This run uses the ASAP7 PDK with modified .lib files. The gates' delay, capacitance and power values were changed, so the results differ from those of the original ASAP7. The other PDK files (.lef, .gds, wire RC) are unchanged.

$ cat src/rtl/iob_axi_m_bridge_pkg.sv
// Shared types and AXI constants for the iob-to-AXI4 master bridge.
// The bridge FSM states and the fixed AXI field encodings live here.
package iob_axi_m_bridge_pkg;

  typedef enum logic [2:0] {
    IDLE    = 3'd0,
    WR_REQ  = 3'd1,
    WR_RESP = 3'd2,
    RD_REQ  = 3'd3,
    RD_RESP = 3'd4,
    DONE    = 3'd5
  } state_t;

  localparam logic [1:0] AXI_BURST_INCR = 2'b01;
  localparam logic [1:0] AXI_RESP_OKAY  = 2'b00;
  localparam logic [2:0] AXI_SIZE_W32   = 3'd2;

  function automatic logic resp_is_error(input logic [1:0] resp);
    return resp != AXI_RESP_OKAY;
  endfunction

endpackage

$ cat src/rtl/iob_axi_m_bridge_if.sv
// Native iob request port plus AXI4 master channels, bundled as one bus.
// The master modport is the bridge view; slave is the requester/AXI-memory view.
interface iob_axi_m_bridge_if #(
  parameter int ADDR_W     = 32,
  parameter int DATA_W     = 32,
  parameter int AXI_ADDR_W = 24,
  parameter int AXI_ID_W   = 4,
  parameter int AXI_LEN_W  = 8
);

  logic                    valid;
  logic [ADDR_W-1:0]       addr;
  logic [DATA_W-1:0]       wdata;
  logic [DATA_W/8-1:0]     wstrb;
  logic [DATA_W-1:0]       rdata;
  logic                    ready;
  logic                    error;

  logic [AXI_ID_W-1:0]     m_axi_awid;
  logic [AXI_ADDR_W-1:0]   m_axi_awaddr;
  logic [AXI_LEN_W-1:0]    m_axi_awlen;
  logic [2:0]              m_axi_awsize;
  logic [1:0]              m_axi_awburst;
  logic                    m_axi_awvalid;
  logic                    m_axi_awready;

  logic [DATA_W-1:0]       m_axi_wdata;
  logic [DATA_W/8-1:0]     m_axi_wstrb;
  logic                    m_axi_wlast;
  logic                    m_axi_wvalid;
  logic                    m_axi_wready;

  logic [AXI_ID_W-1:0]     m_axi_bid;
  logic [1:0]              m_axi_bresp;
  logic                    m_axi_bvalid;
  logic                    m_axi_bready;

  logic [AXI_ID_W-1:0]     m_axi_arid;
  logic [AXI_ADDR_W-1:0]   m_axi_araddr;
  logic [AXI_LEN_W-1:0]    m_axi_arlen;
  logic [2:0]              m_axi_arsize;
  logic [1:0]              m_axi_arburst;
  logic                    m_axi_arvalid;
  logic                    m_axi_arready;

  logic [AXI_ID_W-1:0]     m_axi_rid;
  logic [DATA_W-1:0]       m_axi_rdata;
  logic [1:0]              m_axi_rresp;
  logic                    m_axi_rlast;
  logic                    m_axi_rvalid;
  logic                    m_axi_rready;

  modport master (
    input  valid, addr, wdata, wstrb,
    output rdata, ready, error,
    output m_axi_awid, m_axi_awaddr, m_axi_awlen, m_axi_awsize, m_axi_awburst, m_axi_awvalid,
    input  m_axi_awready,
    output m_axi_wdata, m_axi_wstrb, m_axi_wlast, m_axi_wvalid,
    input  m_axi_wready,
    input  m_axi_bid, m_axi_bresp, m_axi_bvalid,
    output m_axi_bready,
    output m_axi_arid, m_axi_araddr, m_axi_arlen, m_axi_arsize, m_axi_arburst, m_axi_arvalid,
    input  m_axi_arready,
    input  m_axi_rid, m_axi_rdata, m_axi_rresp, m_axi_rlast, m_axi_rvalid,
    output m_axi_rready
  );

  modport slave (
    output valid, addr, wdata, wstrb,
    input  rdata, ready, error,
    input  m_axi_awid, m_axi_awaddr, m_axi_awlen, m_axi_awsize, m_axi_awburst, m_axi_awvalid,
    output m_axi_awready,
    input  m_axi_wdata, m_axi_wstrb, m_axi_wlast, m_axi_wvalid,
    output m_axi_wready,
    output m_axi_bid, m_axi_bresp, m_axi_bvalid,
    input  m_axi_bready,
    input  m_axi_arid, m_axi_araddr, m_axi_arlen, m_axi_arsize, m_axi_arburst, m_axi_arvalid,
    output m_axi_arready,
    output m_axi_rid, m_axi_rdata, m_axi_rresp, m_axi_rlast, m_axi_rvalid,
    input  m_axi_rready
  );

endinterface

$ cat src/rtl/iob_axi_m_bridge.sv
// Turns single-word iob native requests into single-beat AXI4 transactions,
// one outstanding at a time, with a sticky error flag for non-OKAY responses.
module iob_axi_m_bridge
  import iob_axi_m_bridge_pkg::*;
#(
  parameter int ADDR_W     = 32,
  parameter int DATA_W     = 32,
  parameter int AXI_ADDR_W = 24,
  parameter int AXI_ID_W   = 4,
  parameter int AXI_LEN_W  = 8,
  parameter int AXI_ID     = 0
) (
  input  logic               clk,
  input  logic               rst,
  iob_axi_m_bridge_if.master bus
);

  state_t                  state_reg, state_next;
  logic                    aw_done_reg, aw_done_next;
  logic                    w_done_reg, w_done_next;
  logic [AXI_ADDR_W-3:0]   word_addr_reg;
  logic [DATA_W-1:0]       wdata_reg;
  logic [DATA_W/8-1:0]     wstrb_reg;
  logic [DATA_W-1:0]       rdata_reg, rdata_next;
  logic                    error_reg, error_next;
  logic                    capture_req;

  always_ff @(posedge clk or negedge rst) begin
    if (!rst) begin
      state_reg     <= IDLE;
      aw_done_reg   <= 1'b0;
      w_done_reg    <= 1'b0;
      word_addr_reg <= '0;
      wdata_reg     <= '0;
      wstrb_reg     <= '0;
      rdata_reg     <= '0;
      error_reg     <= 1'b0;
    end else begin
      state_reg   <= state_next;
      aw_done_reg <= aw_done_next;
      w_done_reg  <= w_done_next;
      rdata_reg   <= rdata_next;
      error_reg   <= error_next;
      if (capture_req) begin
        word_addr_reg <= bus.addr[AXI_ADDR_W-1:2];
        wdata_reg     <= bus.wdata;
        wstrb_reg     <= bus.wstrb;
      end
    end
  end

  always_comb begin
    state_next         = state_reg;
    aw_done_next       = aw_done_reg;
    w_done_next        = w_done_reg;
    rdata_next         = rdata_reg;
    error_next         = error_reg;
    capture_req        = 1'b0;
    bus.m_axi_awvalid  = 1'b0;
    bus.m_axi_wvalid   = 1'b0;
    bus.m_axi_bready   = 1'b0;
    bus.m_axi_arvalid  = 1'b0;
    bus.m_axi_rready   = 1'b0;
    bus.ready          = 1'b0;

    case (state_reg)
      IDLE: begin
        aw_done_next = 1'b0;
        w_done_next  = 1'b0;
        if (bus.valid) begin
          capture_req = 1'b1;
          state_next  = (|bus.wstrb) ? WR_REQ : RD_REQ;
        end
      end
      // AW and W complete independently; leave only once both have handshaken.
      WR_REQ: begin
        bus.m_axi_awvalid = ~aw_done_reg;
        bus.m_axi_wvalid  = ~w_done_reg;
        if (!aw_done_reg && bus.m_axi_awready) aw_done_next = 1'b1;
        if (!w_done_reg && bus.m_axi_wready)   w_done_next  = 1'b1;
        if ((aw_done_reg || bus.m_axi_awready) && (w_done_reg || bus.m_axi_wready))
          state_next = WR_RESP;
      end
      WR_RESP: begin
        bus.m_axi_bready = 1'b1;
        if (bus.m_axi_bvalid) begin
          error_next = error_reg | resp_is_error(bus.m_axi_bresp);
          state_next = DONE;
        end
      end
      RD_REQ: begin
        bus.m_axi_arvalid = 1'b1;
        if (bus.m_axi_arready) state_next = RD_RESP;
      end
      RD_RESP: begin
        bus.m_axi_rready = 1'b1;
        if (bus.m_axi_rvalid) begin
          rdata_next = bus.m_axi_rdata;
          error_next = error_reg | resp_is_error(bus.m_axi_rresp);
          state_next = DONE;
        end
      end
      DONE: begin
        bus.ready  = 1'b1;
        state_next = IDLE;
      end
      default: state_next = IDLE;
    endcase
  end

  assign bus.m_axi_awid    = AXI_ID_W'(AXI_ID);
  assign bus.m_axi_awaddr  = {word_addr_reg, 2'b00};
  assign bus.m_axi_awlen   = '0;
  assign bus.m_axi_awsize  = AXI_SIZE_W32;
  assign bus.m_axi_awburst = AXI_BURST_INCR;

  assign bus.m_axi_wdata   = wdata_reg;
  assign bus.m_axi_wstrb   = wstrb_reg;
  assign bus.m_axi_wlast   = 1'b1;

  assign bus.m_axi_arid    = AXI_ID_W'(AXI_ID);
  assign bus.m_axi_araddr  = {word_addr_reg, 2'b00};
  assign bus.m_axi_arlen   = '0;
  assign bus.m_axi_arsize  = AXI_SIZE_W32;
  assign bus.m_axi_arburst = AXI_BURST_INCR;

  assign bus.rdata = rdata_reg;
  assign bus.error = error_reg;

  // IDs and rlast carry no information with a single outstanding one-beat transfer.
  logic unused_inputs;
  assign unused_inputs = ^{bus.m_axi_bid, bus.m_axi_rid, bus.m_axi_rlast, bus.addr};

endmodule

$ cat src/flat_wrapper.sv
// flat-port wrapper written by rule: the top's interface ports become plain ports
module iob_axi_m_bridge_flat import iob_axi_m_bridge_pkg::*;
#(
  parameter int ADDR_W     = 32,
  parameter int DATA_W     = 32,
  parameter int AXI_ADDR_W = 24,
  parameter int AXI_ID_W   = 4,
  parameter int AXI_LEN_W  = 8,
  parameter int AXI_ID     = 0
)
  (clk, rst, bus_valid, bus_addr, bus_wdata, bus_wstrb, bus_rdata, bus_ready, bus_error, bus_m_axi_awid, bus_m_axi_awaddr, bus_m_axi_awlen, bus_m_axi_awsize, bus_m_axi_awburst, bus_m_axi_awvalid, bus_m_axi_awready, bus_m_axi_wdata, bus_m_axi_wstrb, bus_m_axi_wlast, bus_m_axi_wvalid, bus_m_axi_wready, bus_m_axi_bid, bus_m_axi_bresp, bus_m_axi_bvalid, bus_m_axi_bready, bus_m_axi_arid, bus_m_axi_araddr, bus_m_axi_arlen, bus_m_axi_arsize, bus_m_axi_arburst, bus_m_axi_arvalid, bus_m_axi_arready, bus_m_axi_rid, bus_m_axi_rdata, bus_m_axi_rresp, bus_m_axi_rlast, bus_m_axi_rvalid, bus_m_axi_rready);
  iob_axi_m_bridge_if #(.ADDR_W(ADDR_W), .DATA_W(DATA_W), .AXI_ADDR_W(AXI_ADDR_W), .AXI_ID_W(AXI_ID_W), .AXI_LEN_W(AXI_LEN_W)) bus_i ();
  input  logic clk;
  input  logic rst;
  input wire logic [$bits(bus_i.valid)-1:0] bus_valid;
  input wire logic [$bits(bus_i.addr)-1:0] bus_addr;
  input wire logic [$bits(bus_i.wdata)-1:0] bus_wdata;
  input wire logic [$bits(bus_i.wstrb)-1:0] bus_wstrb;
  output wire logic [$bits(bus_i.rdata)-1:0] bus_rdata;
  output wire logic [$bits(bus_i.ready)-1:0] bus_ready;
  output wire logic [$bits(bus_i.error)-1:0] bus_error;
  output wire logic [$bits(bus_i.m_axi_awid)-1:0] bus_m_axi_awid;
  output wire logic [$bits(bus_i.m_axi_awaddr)-1:0] bus_m_axi_awaddr;
  output wire logic [$bits(bus_i.m_axi_awlen)-1:0] bus_m_axi_awlen;
  output wire logic [$bits(bus_i.m_axi_awsize)-1:0] bus_m_axi_awsize;
  output wire logic [$bits(bus_i.m_axi_awburst)-1:0] bus_m_axi_awburst;
  output wire logic [$bits(bus_i.m_axi_awvalid)-1:0] bus_m_axi_awvalid;
  input wire logic [$bits(bus_i.m_axi_awready)-1:0] bus_m_axi_awready;
  output wire logic [$bits(bus_i.m_axi_wdata)-1:0] bus_m_axi_wdata;
  output wire logic [$bits(bus_i.m_axi_wstrb)-1:0] bus_m_axi_wstrb;
  output wire logic [$bits(bus_i.m_axi_wlast)-1:0] bus_m_axi_wlast;
  output wire logic [$bits(bus_i.m_axi_wvalid)-1:0] bus_m_axi_wvalid;
  input wire logic [$bits(bus_i.m_axi_wready)-1:0] bus_m_axi_wready;
  input wire logic [$bits(bus_i.m_axi_bid)-1:0] bus_m_axi_bid;
  input wire logic [$bits(bus_i.m_axi_bresp)-1:0] bus_m_axi_bresp;
  input wire logic [$bits(bus_i.m_axi_bvalid)-1:0] bus_m_axi_bvalid;
  output wire logic [$bits(bus_i.m_axi_bready)-1:0] bus_m_axi_bready;
  output wire logic [$bits(bus_i.m_axi_arid)-1:0] bus_m_axi_arid;
  output wire logic [$bits(bus_i.m_axi_araddr)-1:0] bus_m_axi_araddr;
  output wire logic [$bits(bus_i.m_axi_arlen)-1:0] bus_m_axi_arlen;
  output wire logic [$bits(bus_i.m_axi_arsize)-1:0] bus_m_axi_arsize;
  output wire logic [$bits(bus_i.m_axi_arburst)-1:0] bus_m_axi_arburst;
  output wire logic [$bits(bus_i.m_axi_arvalid)-1:0] bus_m_axi_arvalid;
  input wire logic [$bits(bus_i.m_axi_arready)-1:0] bus_m_axi_arready;
  input wire logic [$bits(bus_i.m_axi_rid)-1:0] bus_m_axi_rid;
  input wire logic [$bits(bus_i.m_axi_rdata)-1:0] bus_m_axi_rdata;
  input wire logic [$bits(bus_i.m_axi_rresp)-1:0] bus_m_axi_rresp;
  input wire logic [$bits(bus_i.m_axi_rlast)-1:0] bus_m_axi_rlast;
  input wire logic [$bits(bus_i.m_axi_rvalid)-1:0] bus_m_axi_rvalid;
  output wire logic [$bits(bus_i.m_axi_rready)-1:0] bus_m_axi_rready;
  assign bus_i.valid = bus_valid;
  assign bus_i.addr = bus_addr;
  assign bus_i.wdata = bus_wdata;
  assign bus_i.wstrb = bus_wstrb;
  assign bus_rdata = bus_i.rdata;
  assign bus_ready = bus_i.ready;
  assign bus_error = bus_i.error;
  assign bus_m_axi_awid = bus_i.m_axi_awid;
  assign bus_m_axi_awaddr = bus_i.m_axi_awaddr;
  assign bus_m_axi_awlen = bus_i.m_axi_awlen;
  assign bus_m_axi_awsize = bus_i.m_axi_awsize;
  assign bus_m_axi_awburst = bus_i.m_axi_awburst;
  assign bus_m_axi_awvalid = bus_i.m_axi_awvalid;
  assign bus_i.m_axi_awready = bus_m_axi_awready;
  assign bus_m_axi_wdata = bus_i.m_axi_wdata;
  assign bus_m_axi_wstrb = bus_i.m_axi_wstrb;
  assign bus_m_axi_wlast = bus_i.m_axi_wlast;
  assign bus_m_axi_wvalid = bus_i.m_axi_wvalid;
  assign bus_i.m_axi_wready = bus_m_axi_wready;
  assign bus_i.m_axi_bid = bus_m_axi_bid;
  assign bus_i.m_axi_bresp = bus_m_axi_bresp;
  assign bus_i.m_axi_bvalid = bus_m_axi_bvalid;
  assign bus_m_axi_bready = bus_i.m_axi_bready;
  assign bus_m_axi_arid = bus_i.m_axi_arid;
  assign bus_m_axi_araddr = bus_i.m_axi_araddr;
  assign bus_m_axi_arlen = bus_i.m_axi_arlen;
  assign bus_m_axi_arsize = bus_i.m_axi_arsize;
  assign bus_m_axi_arburst = bus_i.m_axi_arburst;
  assign bus_m_axi_arvalid = bus_i.m_axi_arvalid;
  assign bus_i.m_axi_arready = bus_m_axi_arready;
  assign bus_i.m_axi_rid = bus_m_axi_rid;
  assign bus_i.m_axi_rdata = bus_m_axi_rdata;
  assign bus_i.m_axi_rresp = bus_m_axi_rresp;
  assign bus_i.m_axi_rlast = bus_m_axi_rlast;
  assign bus_i.m_axi_rvalid = bus_m_axi_rvalid;
  assign bus_m_axi_rready = bus_i.m_axi_rready;
  iob_axi_m_bridge #(.ADDR_W(ADDR_W), .DATA_W(DATA_W), .AXI_ADDR_W(AXI_ADDR_W), .AXI_ID_W(AXI_ID_W), .AXI_LEN_W(AXI_LEN_W), .AXI_ID(AXI_ID)) u_core (.clk(clk), .rst(rst), .bus(bus_i));
endmodule
$ cat config.mk
export PLATFORM = asap7
export DESIGN_NAME = iob_axi_m_bridge_flat
export DESIGN_NICKNAME = d
export VERILOG_FILES = /design/src/rtl/iob_axi_m_bridge_pkg.sv /design/src/rtl/iob_axi_m_bridge_if.sv /design/src/rtl/iob_axi_m_bridge.sv /design/src/flat_wrapper.sv
export SDC_FILE = /design/constraint.sdc
export NUM_CORES = 1
export LEC_CHECK = 0
export BC_NLDM_LIB_FILES = /design/modified/asap7sc7p5t_AO_RVT_FF_nldm_211120.lib /design/modified/asap7sc7p5t_INVBUF_RVT_FF_nldm_220122.lib /design/modified/asap7sc7p5t_OA_RVT_FF_nldm_211120.lib /design/modified/asap7sc7p5t_SIMPLE_RVT_FF_nldm_211120.lib /design/modified/asap7sc7p5t_SEQ_RVT_FF_nldm_220123.lib
export BUFFER_PORTS_ARGS = -buffer_cell BUFx2_ASAP7_75t_R
export CORE_MARGIN = 1
export CORE_UTILIZATION = 51
export CORNER = BC
export CTS_CLUSTER_SIZE = 16
export DETAILED_ROUTE_END_ITERATION = 10
export PLACE_DENSITY = 0.88
export SYNTH_ARGS = -nofsm -noshare
export SYNTH_HDL_FRONTEND = slang
export SYNTH_SLANG_ARGS = --single-unit
$ cat constraint.sdc
# times in ps, capacitances in fF
create_clock -name clk -period 329 [get_ports clk]
set_input_delay 49.35 -clock clk [delete_from_list [all_inputs] [get_ports clk]]
set_output_delay 49.35 -clock clk [all_outputs]
set_load 0.5 [all_outputs]
$ cat asap7_excerpts/config.mk
# Excerpt of asap7/config.mk
# A value set with ?= is a default, which the design's own settings replace.
export DONT_USE_CELLS          = *x1p*_ASAP7* *xp*_ASAP7*
export DONT_USE_CELLS          += SDF* ICG*
export PLACE_DENSITY ?= 0.60
export MIN_ROUTING_LAYER       ?= M2
export MIN_CLK_ROUTING_LAYER   ?= M4
export MAX_ROUTING_LAYER       ?= M7
$ cat asap7_excerpts/tech.lef
# Excerpt of asap7/lef/asap7_tech_1x_201209.lef
LAYER M1
  TYPE ROUTING ;
  DIRECTION VERTICAL ;
  PITCH 0.036 ;
  WIDTH 0.018 ;
END M1
LAYER M2
  TYPE ROUTING ;
  DIRECTION HORIZONTAL ;
  WIDTH 0.018 ;
  PITCH 0.045 0.036 ;
END M2
LAYER M3
  TYPE ROUTING ;
  DIRECTION VERTICAL ;
  PITCH 0.036 ;
  WIDTH 0.018 ;
END M3
LAYER M4
  TYPE ROUTING ;
  DIRECTION HORIZONTAL ;
  PITCH 0.048 ;
  WIDTH 0.024 ;
END M4
LAYER M5
  TYPE ROUTING ;
  DIRECTION VERTICAL ;
  PITCH 0.048 ;
  WIDTH 0.024 ;
END M5
LAYER M6
  TYPE ROUTING ;
  DIRECTION HORIZONTAL ;
  PITCH 0.064 ;
  WIDTH 0.032 ;
END M6
LAYER M7
  TYPE ROUTING ;
  DIRECTION VERTICAL ;
  PITCH 0.064 ;
  WIDTH 0.032 ;
  TYPE ROUTING ;
  DIRECTION VERTICAL ;
END M7
# Excerpt of asap7/lef/asap7sc7p5t_28_R_1x_220121a.lef
SITE asap7sc7p5t
  CLASS CORE ;
  SIZE 0.054 BY 0.270 ;
END asap7sc7p5t
$ cat asap7_excerpts/setRC.tcl
# Excerpt of asap7/setRC.tcl
# Resistance in kohm and capacitance in fF, per um of wire. Final timing uses extracted values instead.
set_layer_rc -layer M2 -resistance 4.62311E-02 -capacitance 1.84542E-01
set_layer_rc -layer M3 -resistance 3.63251E-02 -capacitance 1.53955E-01
set_layer_rc -layer M4 -resistance 2.03083E-02 -capacitance 1.89434E-01
set_layer_rc -layer M5 -resistance 1.93005E-02 -capacitance 1.71593E-01
set_layer_rc -layer M6 -resistance 1.18619E-02 -capacitance 1.76146E-01
set_layer_rc -layer M7 -resistance 1.25311E-02 -capacitance 1.47030E-01
set_wire_rc -signal -resistance 3.23151E-02 -capacitance 1.73323E-01
set_wire_rc -clock -resistance 5.13971E-02 -capacitance 1.44549E-01
$ cat asap7_excerpts/modified/cells.lib
/* modified .lib (not the original values) */
/* An excerpt, not the whole library; the values are the modified ones that the flow read. It holds,
   for a selection of cell families, the type with the most total area after synthesis (run 1). Some
   cells of the worst setup path after layout (run 1) are included. Delay tables are given for some
   arcs of that path, cut to the rows and columns near its slews and loads. The other tables are
   samples, cut to their first index points. All files have the units and conditions of the first.
   Other cells, attributes and tables are omitted. */
/* /design/modified/asap7sc7p5t_AO_RVT_FF_nldm_211120.lib (modified) */
library (asap7sc7p5t_AO_RVT_FF_nldm_211120) {
  delay_model : table_lookup;
  capacitive_load_unit (1,ff);
  leakage_power_unit : "1pW";
  time_unit : "1ps";
  voltage_unit : "1V";
  input_threshold_pct_fall : 50;
  input_threshold_pct_rise : 50;
  nom_voltage : 0.77;
  output_threshold_pct_fall : 50;
  output_threshold_pct_rise : 50;
  slew_lower_threshold_pct_fall : 10;
  slew_lower_threshold_pct_rise : 10;
  slew_upper_threshold_pct_fall : 90;
  slew_upper_threshold_pct_rise : 90;
  lu_table_template (delay_template_7x7_x1) {
    variable_1 : input_net_transition;
    variable_2 : total_output_net_capacitance;
  }
  power_lut_template (power_template_7x7_x1) {
    variable_1 : input_transition_time;
    variable_2 : total_output_net_capacitance;
  }
  cell (AO21x1_ASAP7_75t_R) {
    area : 0.08748;
    leakage_power () {
      value : 85.2957;
    }
    pin (Y) {
      direction : output;
      function : "(A1 * A2) + (B)";
      timing () {
        related_pin : "A1";
        timing_sense : positive_unate;
        timing_type : combinational;
        cell_rise (delay_template_7x7_x1) {
          index_1 ("5, 10, 20");
          index_2 ("0.72, 1.44");
          values ( \
            "12.0594, 14.2841", \
            "12.9181, 15.1464", \
            "14.3398, 16.6088" \
          );
        }
      }
      internal_power () {
        related_pin : "B";
        when : "(!A1 * !A2)";
        rise_power (power_template_7x7_x1) {
          index_1 ("5, 10, 20");
          index_2 ("0.72, 1.44, 2.88");
          values ( \
            "0.18809, 0.196939, 0.204613", \
            "0.179059, 0.18634, 0.194283", \
            "0.173771, 0.180371, 0.188759" \
          );
        }
      }
    }
    pin (A1) {
      direction : input;
      capacitance : 0.446406;
    }
    pin (A2) {
      direction : input;
      capacitance : 0.456605;
    }
    pin (B) {
      direction : input;
      capacitance : 0.456813;
    }
  }
}
/* /design/modified/asap7sc7p5t_INVBUF_RVT_FF_nldm_220122.lib (modified) */
library (asap7sc7p5t_INVBUF_RVT_FF_nldm_211120) {
  lu_table_template (delay_template_7x7_x1) {
    variable_1 : input_net_transition;
    variable_2 : total_output_net_capacitance;
  }
  cell (BUFx2_ASAP7_75t_R) {
    area : 0.0729;
    leakage_power () {
      value : 106.984;
    }
    pin (Y) {
      direction : output;
      function : "A";
      timing () {
        related_pin : "A";
        timing_sense : positive_unate;
        timing_type : combinational;
        cell_rise (delay_template_7x7_x1) {
          index_1 ("5, 10, 20");
          index_2 ("1.44, 2.88, 5.76");
          values ( \
            "19.2495, 22.7187, 28.8704", \
            "21.5625, 25.0228, 31.1782", \
            "25.6616, 29.1003, 35.2401" \
          );
        }
      }
    }
    pin (A) {
      direction : input;
      capacitance : 0.490486;
    }
  }
  cell (INVx1_ASAP7_75t_R) {
    area : 0.04374;
    leakage_power () {
      value : 34.247;
    }
    pin (Y) {
      direction : output;
      function : "!A";
      timing () {
        related_pin : "A";
        timing_sense : negative_unate;
        timing_type : combinational;
        cell_rise (delay_template_7x7_x1) {
          index_1 ("40, 80, 160");
          index_2 ("1.44, 2.88, 5.76");
          values ( \
            "21.0791, 29.3738, 41.9338", \
            "28.4826, 39.5396, 56.4485", \
            "38.7783, 53.5104, 76.5825" \
          );
        }
      }
    }
    pin (A) {
      direction : input;
      capacitance : 0.512787;
    }
  }
}
/* /design/modified/asap7sc7p5t_OA_RVT_FF_nldm_211120.lib (modified) */
library (asap7sc7p5t_OA_RVT_FF_nldm_211120) {
  lu_table_template (delay_template_7x7_x1) {
    variable_1 : input_net_transition;
    variable_2 : total_output_net_capacitance;
  }
  cell (OAI21x1_ASAP7_75t_R) {
    area : 0.11664;
    leakage_power () {
      value : 149.267;
    }
    pin (Y) {
      direction : output;
      function : "(!A1 * !A2) + (!B)";
      timing () {
        related_pin : "A1";
        timing_sense : negative_unate;
        timing_type : combinational;
        cell_rise (delay_template_7x7_x1) {
          index_1 ("5, 10");
          index_2 ("0.72, 1.44, 2.88");
          values ( \
            "7.24289, 9.06304, 12.5846", \
            "8.67304, 10.4646, 13.997" \
          );
        }
      }
    }
    pin (A1) {
      direction : input;
      capacitance : 1.32595;
    }
    pin (A2) {
      direction : input;
      capacitance : 1.15444;
    }
    pin (B) {
      direction : input;
      capacitance : 1.47541;
    }
  }
}
/* /design/modified/asap7sc7p5t_SIMPLE_RVT_FF_nldm_211120.lib (modified) */
library (asap7sc7p5t_SIMPLE_RVT_FF_nldm_250407) {
  lu_table_template (delay_template_7x7) {
    variable_1 : input_net_transition;
    variable_2 : total_output_net_capacitance;
  }
  power_lut_template (power_template_7x7) {
    variable_1 : input_transition_time;
    variable_2 : total_output_net_capacitance;
  }
  cell (AND3x1_ASAP7_75t_R) {
    area : 0.08748;
    cell_leakage_power : 101.237;
    leakage_power () {
      value : 101.237;
    }
    pin (Y) {
      direction : output;
      function : "(A * B * C)";
      timing () {
        related_pin : "C";
        timing_sense : positive_unate;
        timing_type : combinational;
        cell_rise (delay_template_7x7) {
          index_1 ("20, 40, 80");
          index_2 ("0.72, 1.44");
          values ( \
            "19.9527, 22.6922", \
            "21.7662, 24.5822", \
            "24.5747, 27.4642" \
          );
        }
      }
    }
    pin (A) {
      direction : input;
      capacitance : 0.705588;
    }
    pin (B) {
      direction : input;
      capacitance : 0.661443;
    }
    pin (C) {
      direction : input;
      capacitance : 0.69705;
    }
  }
  cell (NAND2x1_ASAP7_75t_R) {
    area : 0.08748;
    cell_leakage_power : 82.5158;
    leakage_power () {
      value : 82.5158;
    }
    pin (Y) {
      direction : output;
      function : "(!A) + (!B)";
      timing () {
        related_pin : "A";
        timing_sense : negative_unate;
        timing_type : combinational;
        cell_rise (delay_template_7x7) {
          index_1 ("5, 10, 20");
          index_2 ("0.72, 1.44, 2.88");
          values ( \
            "7.52229, 9.46448, 13.2398", \
            "9.11216, 11.066, 14.867", \
            "11.9255, 14.2502, 18.2011" \
          );
        }
      }
    }
    pin (A) {
      direction : input;
      capacitance : 1.14372;
    }
    pin (B) {
      direction : input;
      capacitance : 1.14538;
    }
  }
  cell (NOR2x1_ASAP7_75t_R) {
    area : 0.08748;
    cell_leakage_power : 42.6618;
    leakage_power () {
      value : 42.6618;
    }
    pin (Y) {
      direction : output;
      function : "(!A * !B)";
      timing () {
        related_pin : "A";
        timing_sense : negative_unate;
        timing_type : combinational;
        cell_rise (delay_template_7x7) {
          index_1 ("5, 10, 20");
          index_2 ("0.72, 1.44");
          values ( \
            "7.82545, 10.0042", \
            "9.23107, 11.4793", \
            "11.042, 13.7225" \
          );
        }
      }
      internal_power () {
        related_pin : "B";
        rise_power (power_template_7x7) {
          index_1 ("5, 10");
          index_2 ("0.72, 1.44, 2.88");
          values ( \
            "0.70516, 0.721456, 0.734563", \
            "0.687042, 0.700556, 0.718366" \
          );
        }
      }
    }
    pin (A) {
      direction : input;
      capacitance : 1.13302;
    }
    pin (B) {
      direction : input;
      capacitance : 1.14836;
    }
  }
  cell (OR4x1_ASAP7_75t_R) {
    area : 0.10206;
    cell_leakage_power : 102.435;
    leakage_power () {
      value : 102.435;
    }
    pin (Y) {
      direction : output;
      function : "(A) + (B) + (C) + (D)";
      timing () {
        related_pin : "A";
        timing_sense : positive_unate;
        timing_type : combinational;
        cell_rise (delay_template_7x7) {
          index_1 ("5, 10");
          index_2 ("0.72, 1.44");
          values ( \
            "11.3781, 13.7274", \
            "13.0038, 15.3559" \
          );
        }
      }
    }
    pin (A) {
      direction : input;
      capacitance : 0.512405;
    }
    pin (B) {
      direction : input;
      capacitance : 0.478643;
    }
    pin (C) {
      direction : input;
      capacitance : 0.477621;
    }
    pin (D) {
      direction : input;
      capacitance : 0.491746;
    }
  }
  cell (TIEHIx1_ASAP7_75t_R) {
    area : 0.04374;
    cell_leakage_power : 1.09835;
    leakage_power () {
      value : 1.09835;
    }
    pin (H) {
      direction : output;
      function : "1";
    }
  }
}
/* /design/modified/asap7sc7p5t_SEQ_RVT_FF_nldm_220123.lib (modified) */
library (asap7sc7p5t_SEQ_RVT_FF_nldm_220123) {
  lu_table_template (delay_template_7x7) {
    variable_1 : input_net_transition;
    variable_2 : total_output_net_capacitance;
  }
  power_lut_template (passive_power_template_7x1) {
    variable_1 : input_transition_time;
  }
  cell (DFFASRHQNx1_ASAP7_75t_R) {
    area : 0.37908;
    leakage_power () {
      value : 165.884;
    }
    pin (QN) {
      direction : output;
      function : "IQN";
      timing () {
        related_pin : "CLK";
        timing_sense : non_unate;
        timing_type : rising_edge;
        cell_fall (delay_template_7x7) {
          index_1 ("10, 20, 40");
          index_2 ("11.52, 23.04");
          values ( \
            "69.0525, 95.0989", \
            "71.6868, 97.728", \
            "75.5924, 101.666" \
          );
        }
      }
    }
    pin (CLK) {
      direction : input;
      capacitance : 0.503152;
      internal_power () {
        when : "(!D * !RESETN * !SETN * !QN)";
        rise_power (passive_power_template_7x1) {
          index_1 ("5, 10, 20");
          values ( \
            "0.398055, 0.392295, 0.386717" \
          );
        }
      }
    }
    pin (D) {
      direction : input;
      capacitance : 0.623429;
    }
    pin (RESETN) {
      direction : input;
      capacitance : 0.802909;
    }
    pin (SETN) {
      direction : input;
      capacitance : 1.16446;
    }
    ff (IQN,IQNN) {
      clear : "!SETN";
      clocked_on : "CLK";
      next_state : "!D";
      preset : "!RESETN";
    }
  }
}
The following results are with the modified .lib, not the original.
# Use of the excerpt's cells after synthesis (run 1)
# synth_cells_by_type
cell_type,n,area_um2
DFFASRHQNx1,96,36.392
NOR2x1,94,8.223
AO21x1,65,5.686
BUFx2,74,5.395
INVx1,100,4.374
AND3x1,6,0.525
NAND2x1,4,0.350
OAI21x1,3,0.350
OR4x1,3,0.306
TIEHIx1,1,0.044
types not in the excerpt (16),55,6.459
total,501,68.103

# Worst setup path after layout (run 1), arc by arc
# Loads are pin plus wire capacitance. Wire resistance can move a delay away from a plain table lookup.
# layout_path_start
kind,register to output
launch_clock_arrival_ps,73.3
# layout_arcs
cell_type,pins,edges,input_wire_delay_ps,in_slew_ps,fanout,output_load_fF,arc_delay_ps,t_out_ps
DFFASRHQNx1,CLK to QN,rise to fall,0.0,31.5,15,12.91,75.7,149.0
INVx1,A to Y,fall to rise,1.5,73.7,6,5.34,51.4,201.9
AND3x1,C to Y,rise to rise,0.7,67.5,1,0.61,23.3,225.9
BUFx2,A to Y,rise to rise,0.0,10.1,1,0.91,20.3,246.3
# layout_capture
arrival_ps,246.4
required_ps,279.6
slack_ps,33.3

The following results are with the modified .lib, not the original.
==> results of run 1 <==
-- power by group through the flow --
stage	registers, mW	clock network [mW]	logic (mW)
global route	1.09	0.297	1.38
finish	1.08	0.281	1.32
floorplan	1.06	0	0.914
CTS	1.08	0.283	1.31
detailed placement	1.09	0	1.28
global placement	1.08	0	1.26
-- through the flow --
stage	utilization [%]	std cells	hold slack (ps)	cell area [um2]
floorplan	-	634	33.4	73.9
global placement	66.0	860	35.1	86.1
detailed placement	66.0	860	34.4	86.1
CTS	72.9	968	0.504	95.1
global route	73.1	971	2.07	95.3
finish	73.1	971	7.42	95.3
-- final cells by class --
class | instances | area [um2]
timing repair buffer | 322 | 23.9
tap | 84 | 2.45
inverter | 101 | 4.43
clock buffer | 10 | 1.02
clock inverter | 6 | 1.25
tie | 135 | 5.90
sequential | 96 | 36.4
fill | 565 | 35.1
multi-input combinational | 217 | 20.0
-- critical path, cell delays in order, from the launching register on --
cell	delay (ps)
DFFASRHQNx1	76
INVx1	51
AND3x1	23
BUFx2	20
-- metal layers --
metal / global-route usage (%) / share of wire (%) / vias to the layer above
M1: - / - / 2074
M2: 20.7 / 29 / 2771
M3: 22.7 / 49 / 501
M4: 5.34 / 15 / 149
M5: 4.78 / 7.2 / 0
M6: 0 / 0 / 0
M7: 0 / 0 / -
-- placed cells by master, fill, tap and decap left out, types with 2 or more instances in the layout --
cell          instances
BUFx6f                5
INVx1               100
AO21x2               28
AND2x2                3
NOR2x1               94
OR4x1                 3
NAND2x1               4
TIELOx1              34
AO21x1               65
AO32x1                2
OAI21x1               3
AND3x1                6
BUFx4                10
BUFx2               314
DFFASRHQNx1          96
TIEHIx1             101
CKINVDCx5p33          2
BUFx3                 3
-- path summary, 6_finish.rpt --
kind	endpoint	startpoint	cells after the start
max in group asynchronous	u_core.bus.m_axi_wdata[24]$_DFFE_PN0P_	rst	3
worst min register to register	u_core.bus.error$_DFFE_PN0P_	u_core.bus.error$_DFFE_PN0P_	1
worst min-delay path	u_core.aw_done_reg$_DFFE_PN0P_	rst	3
worst max-delay path	bus_m_axi_arvalid	u_core.state_reg[1]$_DFFE_PN0P_	3
min in group clk	u_core.bus.m_axi_wdata[15]$_DFFE_PN0P_	bus_wdata[15]	3
worst max register to register	u_core.bus.rdata[6]$_DFFE_PN0P_	u_core.state_reg[2]$_DFFE_PN0P_	5
-- cell families (layout without fill, tap and decap cells) --
family / count (synthesis) / count (layout) / share of synthesized area (%)
buffers and inverters: 186 / 439 / 17.1
AND/OR/NAND/NOR: 114 / 114 / 14.8
AO/OA/AOI/OAI: 103 / 103 / 14.5
flip-flops: 96 / 96 / 53.4
other: 2 / 135 / 0.128
-- repair_timing --
action	CTS	global route
hold buffers	92	3
gates resized for setup	0	0
endpoints found under the hold margin	92	1
setup buffers	0	0
==> impl_metrics.tcl, run 1 <==
set metrics [dict create \
    status "finished clean" \
    root_buffer "BUFx4" \
    dr.pass1.iters 4 \
    place.gp.congestion 0.560 \
    place_ws_ps 94.4 \
    cap_violations 0 \
    crit_fanout 15 \
    synth-seq-cells 96 \
    wl_m4_um 238 \
    finalPower_mw 2.68 \
    cts_tree "built" \
    synthCells 501 \
    powerDensity_mw_per_mm2 28100 \
    syn_to_final_growth_pct 39.9 \
    ys_warn_count 1 \
    core_um2 130 \
    vias 5495 \
    rrSetupSlack_ps 78 \
    clk_latency_ps 75 \
    crit_path_end_kind "output pin" \
    setup_tns_ps 0 \
    holdCritPathClass "primary input to asynchronous set/reset pin" \
    wl_m3_um 801 \
    layout-drive-gt1-share_pct 42.3 \
    synth_area_leaders "DFFASRHQNx1 (53%), NOR2x1 (12%), AO21x1 (8.3%), BUFx2 (7.9%), INVx1 (6.4%)" \
    max_freq_ghz 3.38 \
    grt_max_degree 69 \
    rows 42 \
    wl_mm 1.63 \
    clkTransAtPathRegs_ps 33 \
    fin_ws_ps 33.3 \
    synth_area_per_cell_um2 0.136 \
    htreeDepth 3 \
    drt_iter0_markers 83 \
    die_area_um2 184 \
    pwr-share-clk_pct 10.5 \
    yosysMostFrequentCell "INVx1" \
    yosysSeqAreaShare_pct 53.4 \
    grt_pass1_wl_mm 2.56 \
    power_frac_seq_pct 40.2 \
    period_minus_slack_ps 296 \
    globalRoute.totalOverflow 0 \
    slew_headroom_pct 46.8 \
    cts_buffers 9 \
    synth_area_um2 68.1 \
    crit_type "flip-flop to output pin" \
    cp_data_arrival_time_ps 246 \
    die_w_um 13.6 \
    min_period_over_period_pct 89.9 \
    ys_async_sr_fraction_pct 100 \
    io_buffers 220 \
    detail_route.wl_per_cell_um 1.68 \
    power_leakage_nw 44.2 \
    vdd_ir_drop_max_uv 9220 \
    viasPerCell 5.66 \
    final-setup-viol-count 0 \
    die-height_um 13.6 \
    p_sw_share_pct 27.9 \
    rsz0062_at_grt "false" \
    cp-start-kind "flip-flop" \
    track_usage_pct 10.9 \
    insertedDiodeCount 0 \
    clk_path_buf_depth 2 \
    wl_m2_um 474 \
    maxSlewViolCount 0 \
    yosysUniqueCellTypes 26 \
    worstPathRequired_ps 280 \
    finalClockSkew_ps 4.58 \
    yosysTopAreaCellShare_pct 53.4 \
    yosysTopAreaCell "DFFASRHQNx1" \
    tightest_slew_ps 170 \
    ant_nets 0 \
    power.switching_mw 0.748 \
    drc 0 \
    dp_hpwl_mm 1.18 \
    start_util_pct 52.2 \
    first_global_vias 5574 \
    cts_sinks 96 \
    synth_common_cells "INVx1 (100), DFFASRHQNx1 (96), NOR2x1 (94), BUFx2 (74), AO21x1 (65)" \
    design.portCount 279 \
    intPower_mw 1.93 \
    nets 1003 \
    combinationalPowerShare_pct 49.3 \
    ys.flop_type "DFFASRHQNx1" \
    finalHoldViolCount 0 \
]
No activity file was read; power rests on OpenSTA's default activity.
==> run 2: changes to the inputs <==
--- a/config.mk
+++ b/config.mk
@@ -8,11 +8,12 @@
 export BC_NLDM_LIB_FILES = /design/modified/asap7sc7p5t_AO_RVT_FF_nldm_211120.lib /design/modified/asap7sc7p5t_INVBUF_RVT_FF_nldm_220122.lib /design/modified/asap7sc7p5t_OA_RVT_FF_nldm_211120.lib /design/modified/asap7sc7p5t_SIMPLE_RVT_FF_nldm_211120.lib /design/modified/asap7sc7p5t_SEQ_RVT_FF_nldm_220123.lib
 export BUFFER_PORTS_ARGS = -buffer_cell BUFx2_ASAP7_75t_R
 export CORE_MARGIN = 1
-export CORE_UTILIZATION = 51
+export CORE_UTILIZATION = 52
 export CORNER = BC
+export CTS_BUF_LIST = BUFx2_ASAP7_75t_R BUFx4_ASAP7_75t_R BUFx8_ASAP7_75t_R
 export CTS_CLUSTER_SIZE = 16
 export DETAILED_ROUTE_END_ITERATION = 10
-export PLACE_DENSITY = 0.88
+export PLACE_DENSITY = 0.89
 export SYNTH_ARGS = -nofsm -noshare
 export SYNTH_HDL_FRONTEND = slang
 export SYNTH_SLANG_ARGS = --single-unit
The following results are with the modified .lib, not the original.
==> run 2 against run 1 <==
Utilization is 0.46 points lower. First-iteration DRC count up 60%. Via count shrank 1.1%. Worst hold slack got worse by 6.9 ps. Die area fell by 1.6%. Count of clock-buffer cells in the layout down 1. Critical path depth unchanged. Worst setup slack better by 6.6 ps. Non-clock buffer count fell by 6. Sequential share of layout area is 0.61 points higher. Highest routed layer unchanged.
==> impl_metrics.tcl, run 2 (synthesis gave the netlist of run 1 again) <==
set metrics [dict create \
    crit_fanout 15 \
    cap_violations 0 \
    ant_nets 0 \
    nets 997 \
    io_buffers 220 \
    detail_route.wl_per_cell_um 1.69 \
    dp_hpwl_mm 1.18 \
    die-height_um 13.4 \
    max_stage_delay_ps 74 \
    fillers 545 \
    design.portCount 279 \
    final_area_um2 93.8 \
    final_common_cell "BUFx2" \
    worstReg2RegStart "u_core.state_reg[2]$_DFFE_PN0P_" \
    die_area_um2 181 \
    rows 42 \
    cp-start-kind "flip-flop" \
    first_global_vias 5480 \
    cts_resized 0 \
    core_um2 129 \
    cts_sinks 96 \
    vdd_ir_drop_max_uv 9810 \
    die_w_um 13.4 \
    cts_tree "built" \
    grt_pass1_wl_mm 2.56 \
    dr.pass1.iters 4 \
    finalHoldViolCount 0 \
    reg2reg_depth 5 \
    dpl_cell_area_um2 86.0 \
    slew_headroom_pct 47.7 \
    maxSlewViolCount 0 \
    wl_mm 1.63 \
    finalClockSkew_ps 4.53 \
    clk_latency_ps 72 \
    max_freq_ghz 3.46 \
    globalRoute.totalOverflow 0 \
    cp_data_arrival_time_ps 240 \
    instances_no_fill 963 \
    clkTransAtPathRegs_ps 29 \
    placed_cells 859 \
    place_ws_ps 88.4 \
    power_leakage_nw 43.3 \
    drc 0 \
    layout-drive-gt1-share_pct 41.8 \
    finalPower_mw 2.63 \
    slowest_stage "DFFASRHQNx1" \
    vias 5434 \
    fin_ws_ps 39.9 \
    grt_max_degree 65 \
    track_usage_pct 11.0 \
    path_cells "INVx1 > AND3x1 > BUFx2" \
    period_minus_slack_ps 289 \
    insertedDiodeCount 0 \
    rrSetupSlack_ps 77 \
    clk_path_buf_depth 2 \
    syn_to_final_growth_pct 37.8 \
    crit_type "flip-flop to output pin" \
    status "finished clean" \
    seqCellArea_um2 36.4 \
    holdCritPathClass "primary input to asynchronous set/reset pin" \
    htreeDepth 3 \
    min_period_over_period_pct 87.9 \
    drt_iter0_markers 133 \
    timing.rr.end "u_core.bus.rdata[29]$_DFFE_PN0P_" \
    post-cts-setup-buffers 0 \
    cts_buffers 9 \
    post-route-util_pct 72.6 \
    holdWs_ps 0.507 \
    crit_path_end_kind "output pin" \
    rsz0062_at_grt "false" \
    setup_tns_ps 0 \
    final-setup-viol-count 0 \
    root_buffer "BUFx4" \
    multi_input_area_um2 20.0 \
    start_util_pct 52.7 \
    hold_buffers 90 \
    worstPathRequired_ps 280 \
    final_cell_mix "BUFx2 (309), TIEHIx1 (101), INVx1 (100)" \
    place.gp.congestion 0.560 \
    tightest_slew_ps 167 \
    viasPerCell 5.64 \
    powerDensity_mw_per_mm2 28000 \
]
[run 2: report_power, final]
group | leakage (nW) | internal [mW] | total [mW] | switching (mW)
Combinational | 32.5 | 0.895 | 1.31 | 0.416
Sequential | 9.67 | 0.901 | 1.08 | 0.176
Clock | 1.12 | 0.106 | 0.242 | 0.136
Total | 43.3 | 1.90 | 2.63 | 0.728
[run 2: critical path: cells and delay by family, from the launching register on]
| family | cells | cell delay [ps] |
|---|---|---|
| flip-flops | 1 | 74 |
| buffers and inverters | 2 | 69 |
| AND/OR/NAND/NOR | 1 | 23 |
[run 2: cell type report]
class | count | share of cell area, %
well taps | 84 | 2.61
flip-flops and latches | 96 | 38.8
repair buffers | 316 | 24.9
tie cells | 135 | 6.29
inverters | 101 | 4.72
clock buffers | 9 | 0.979
multi-input cells | 217 | 21.3
clock inverters | 5 | 0.404
[run 2: how the worst max path moves through the flow]
| stage | startpoint | end | slack (ps) |
|---|---|---|---|
| after global routing | u_core.state_reg[1]$_DFFE_PN0P_ | bus_m_axi_arvalid | 27 |
| after CTS | u_core.state_reg[1]$_DFFE_PN0P_ | bus_m_axi_arvalid | 39 |
| after floorplan | u_core.state_reg[2]$_DFFE_PN0P_ | u_core.bus.rdata[11]$_DFFE_PN0P_ | 129 |
| after global placement | u_core.state_reg[2]$_DFFE_PN0P_ | u_core.bus.m_axi_wdata[26]$_DFFE_PN0P_ | 92 |
| final | u_core.state_reg[1]$_DFFE_PN0P_ | bus_m_axi_arvalid | 40 |
| after detailed placement | u_core.state_reg[2]$_DFFE_PN0P_ | u_core.word_addr_reg[20]$_DFFE_PN0P_ | 88 |
[run 2: routing by layer]
metal  up-vias  GRT usage [%]  wire length (um)
M3         516           22.2               762
M5           0           5.61               132
M1        2060              -                 -
M4         148           4.81               237
M7           -              0                 0
M6           0              0                 0
M2        2710           21.9               499
==> run 3: changes to the inputs <==
--- a/config.mk
+++ b/config.mk
@@ -13,6 +13,7 @@
 export CTS_BUF_LIST = BUFx2_ASAP7_75t_R BUFx4_ASAP7_75t_R BUFx8_ASAP7_75t_R
 export CTS_CLUSTER_SIZE = 16
 export DETAILED_ROUTE_END_ITERATION = 10
+export MAX_ROUTING_LAYER = M5
 export PLACE_DENSITY = 0.89
 export SYNTH_ARGS = -nofsm -noshare
 export SYNTH_HDL_FRONTEND = slang
The following results are with the modified .lib, not the original.
==> run 3 against run 2 <==
Non-clock buffer count grew 1. Worst hold slack gained 4.1 ps. Maximum frequency is essentially flat. Clock power grew 6%. Total power grew 0.55%. Sequential share of layout area shrank 0.12 points. Via count shrank 0.37%.
==> impl_metrics.tcl, run 3 (synthesis gave the netlist of run 1 again) <==
set metrics [dict create \
    first_global_vias 5430 \
    combinationalPowerShare_pct 49.6 \
    layout-drive-gt1-share_pct 42.0 \
    dr.pass1.iters 4 \
    cp-start-kind "flip-flop" \
    cp_data_arrival_time_ps 240 \
    min_period_over_period_pct 87.8 \
    power_leakage_nw 43.6 \
    worstPathRequired_ps 280 \
    syn_to_final_growth_pct 38.2 \
    track_usage_pct 14.5 \
    clk_latency_ps 73 \
    ant_nets 0 \
    rows 42 \
    detail_route.wl_per_cell_um 1.71 \
    cts_buffers 9 \
    clk_path_buf_depth 2 \
    dp_hpwl_mm 1.16 \
    io_buffers 220 \
    period_minus_slack_ps 289 \
    viasPerCell 5.60 \
    design.portCount 279 \
    drc 0 \
    crit_path_end_kind "output pin" \
    post-route-util_pct 72.8 \
    power.switching_mw 0.737 \
    slew_headroom_pct 56.3 \
    maxSlewViolCount 0 \
    core_um2 129 \
    globalRoute.totalOverflow 0 \
    root_buffer "BUFx4" \
    die-height_um 13.4 \
    start_util_pct 52.7 \
    tightest_slew_ps 140 \
    finalClockSkew_ps 4.64 \
    finalHoldViolCount 0 \
    status "finished clean" \
    p_sw_share_pct 27.9 \
    holdCritPathClass "primary input to flip-flop" \
    cts_tree "built" \
    final_cell_mix "BUFx2 (311), TIEHIx1 (101), INVx1 (100)" \
    final-setup-viol-count 0 \
    grt_max_degree 65 \
    drt_iter0_markers 189 \
    die_area_um2 181 \
    setup_tns_ps 0 \
    max_freq_ghz 3.46 \
    powerDensity_mw_per_mm2 28100 \
    intPower_mw 1.91 \
    die_w_um 13.4 \
    crit_fanout 15 \
    seqCellArea_um2 36.4 \
    grt_pass1_wl_mm 2.57 \
    place.gp.congestion 0.605 \
    clkTransAtPathRegs_ps 29 \
    rsz0062_at_grt "false" \
    fillers 562 \
    vdd_ir_drop_max_uv 9450 \
    cap_violations 0 \
    insertedDiodeCount 0 \
    final_common_cell "BUFx2" \
    cts_sinks 96 \
    power_frac_seq_pct 40.7 \
    vias 5414 \
    wl_mm 1.65 \
    multi_input_area_um2 20.0 \
    crit_type "flip-flop to output pin" \
    nets 998 \
    pwr-share-clk_pct 9.7 \
    finalPower_mw 2.64 \
    htreeDepth 3 \
]
## run 3: area by class of cell
cell class | instances | share of cell area, %
Multi-Input combinational cell | 217 | 21.2
Inverter | 101 | 4.71
Tie cell | 135 | 6.27
Clock inverter | 7 | 0.589
Sequential cell | 96 | 38.7
Tap cell | 84 | 2.60
Timing Repair Buffer | 317 | 25.0
Clock buffer | 9 | 0.976
## run 3: power groups by stage
stage / registers, mW / clock network, mW / logic [mW]
after floorplan: 1.06 / 0 / 0.914
after global placement: 1.08 / 0 / 1.25
after detailed placement: 1.09 / 0 / 1.27
after CTS: 1.07 / 0.260 / 1.30
after global routing: 1.09 / 0.272 / 1.37
final: 1.08 / 0.256 / 1.31
## run 3: path summary, 6_finish.rpt
path | from | end | slack (ps) | depth (start not counted)
min | bus_m_axi_bresp[0] | u_core.bus.error$_DFFE_PN0P_ | 5 | 4
min reg2reg | u_core.bus.error$_DFFE_PN0P_ | u_core.bus.error$_DFFE_PN0P_ | 37 | 1
max | u_core.state_reg[1]$_DFFE_PN0P_ | bus_m_axi_arvalid | 40 | 3
max reg2reg | u_core.state_reg[2]$_DFFE_PN0P_ | u_core.bus.rdata[24]$_DFFE_PN0P_ | 79 | 5
min in group asynchronous | rst | u_core.bus.rdata[24]$_DFFE_PN0P_ | 23 | 3
max in group asynchronous | rst | u_core.bus.m_axi_wstrb[0]$_DFFE_PN0P_ | 263 | 3
## run 3: worst max-delay path: stages (launching register included)
cell,delay [ps]
DFFASRHQNx1,74
INVx1,48
AND3x1,23
BUFx2,20
## run 3: through the flow
step	hold WS (ps)	cells	area, um2	setup slack (ps)
finish	4.57	966	94.1	40.0
detailed placement	34.4	858	85.9	89.6
CTS	2.45	966	94.1	39.6
global placement	35.0	858	85.9	92.2
floorplan	33.4	634	73.9	129
global route	0.444	966	94.1	29.1
## run 3: what timing repair did
| item | in CTS | in global routing |
|---|---|---|
| setup buffers | 0 | 0 |
| hold buffers | 92 | 0 |
| gates resized for setup | 0 | 0 |
| endpoints found under the hold margin | 98 | 0 |
## run 3: metal layers
layer  routed length, um  vias to the layer above  share of wire [%]  track usage, %
M5                   137                        0                8.3            5.96
M1                     -                     2064                  -               -
M7                     0                        -                  0               -
M2                   504                     2692                 31            22.0
M6                     0                        0                  0               -
M4                   226                      149                 14            4.66
M3                   783                      509                 47            22.4
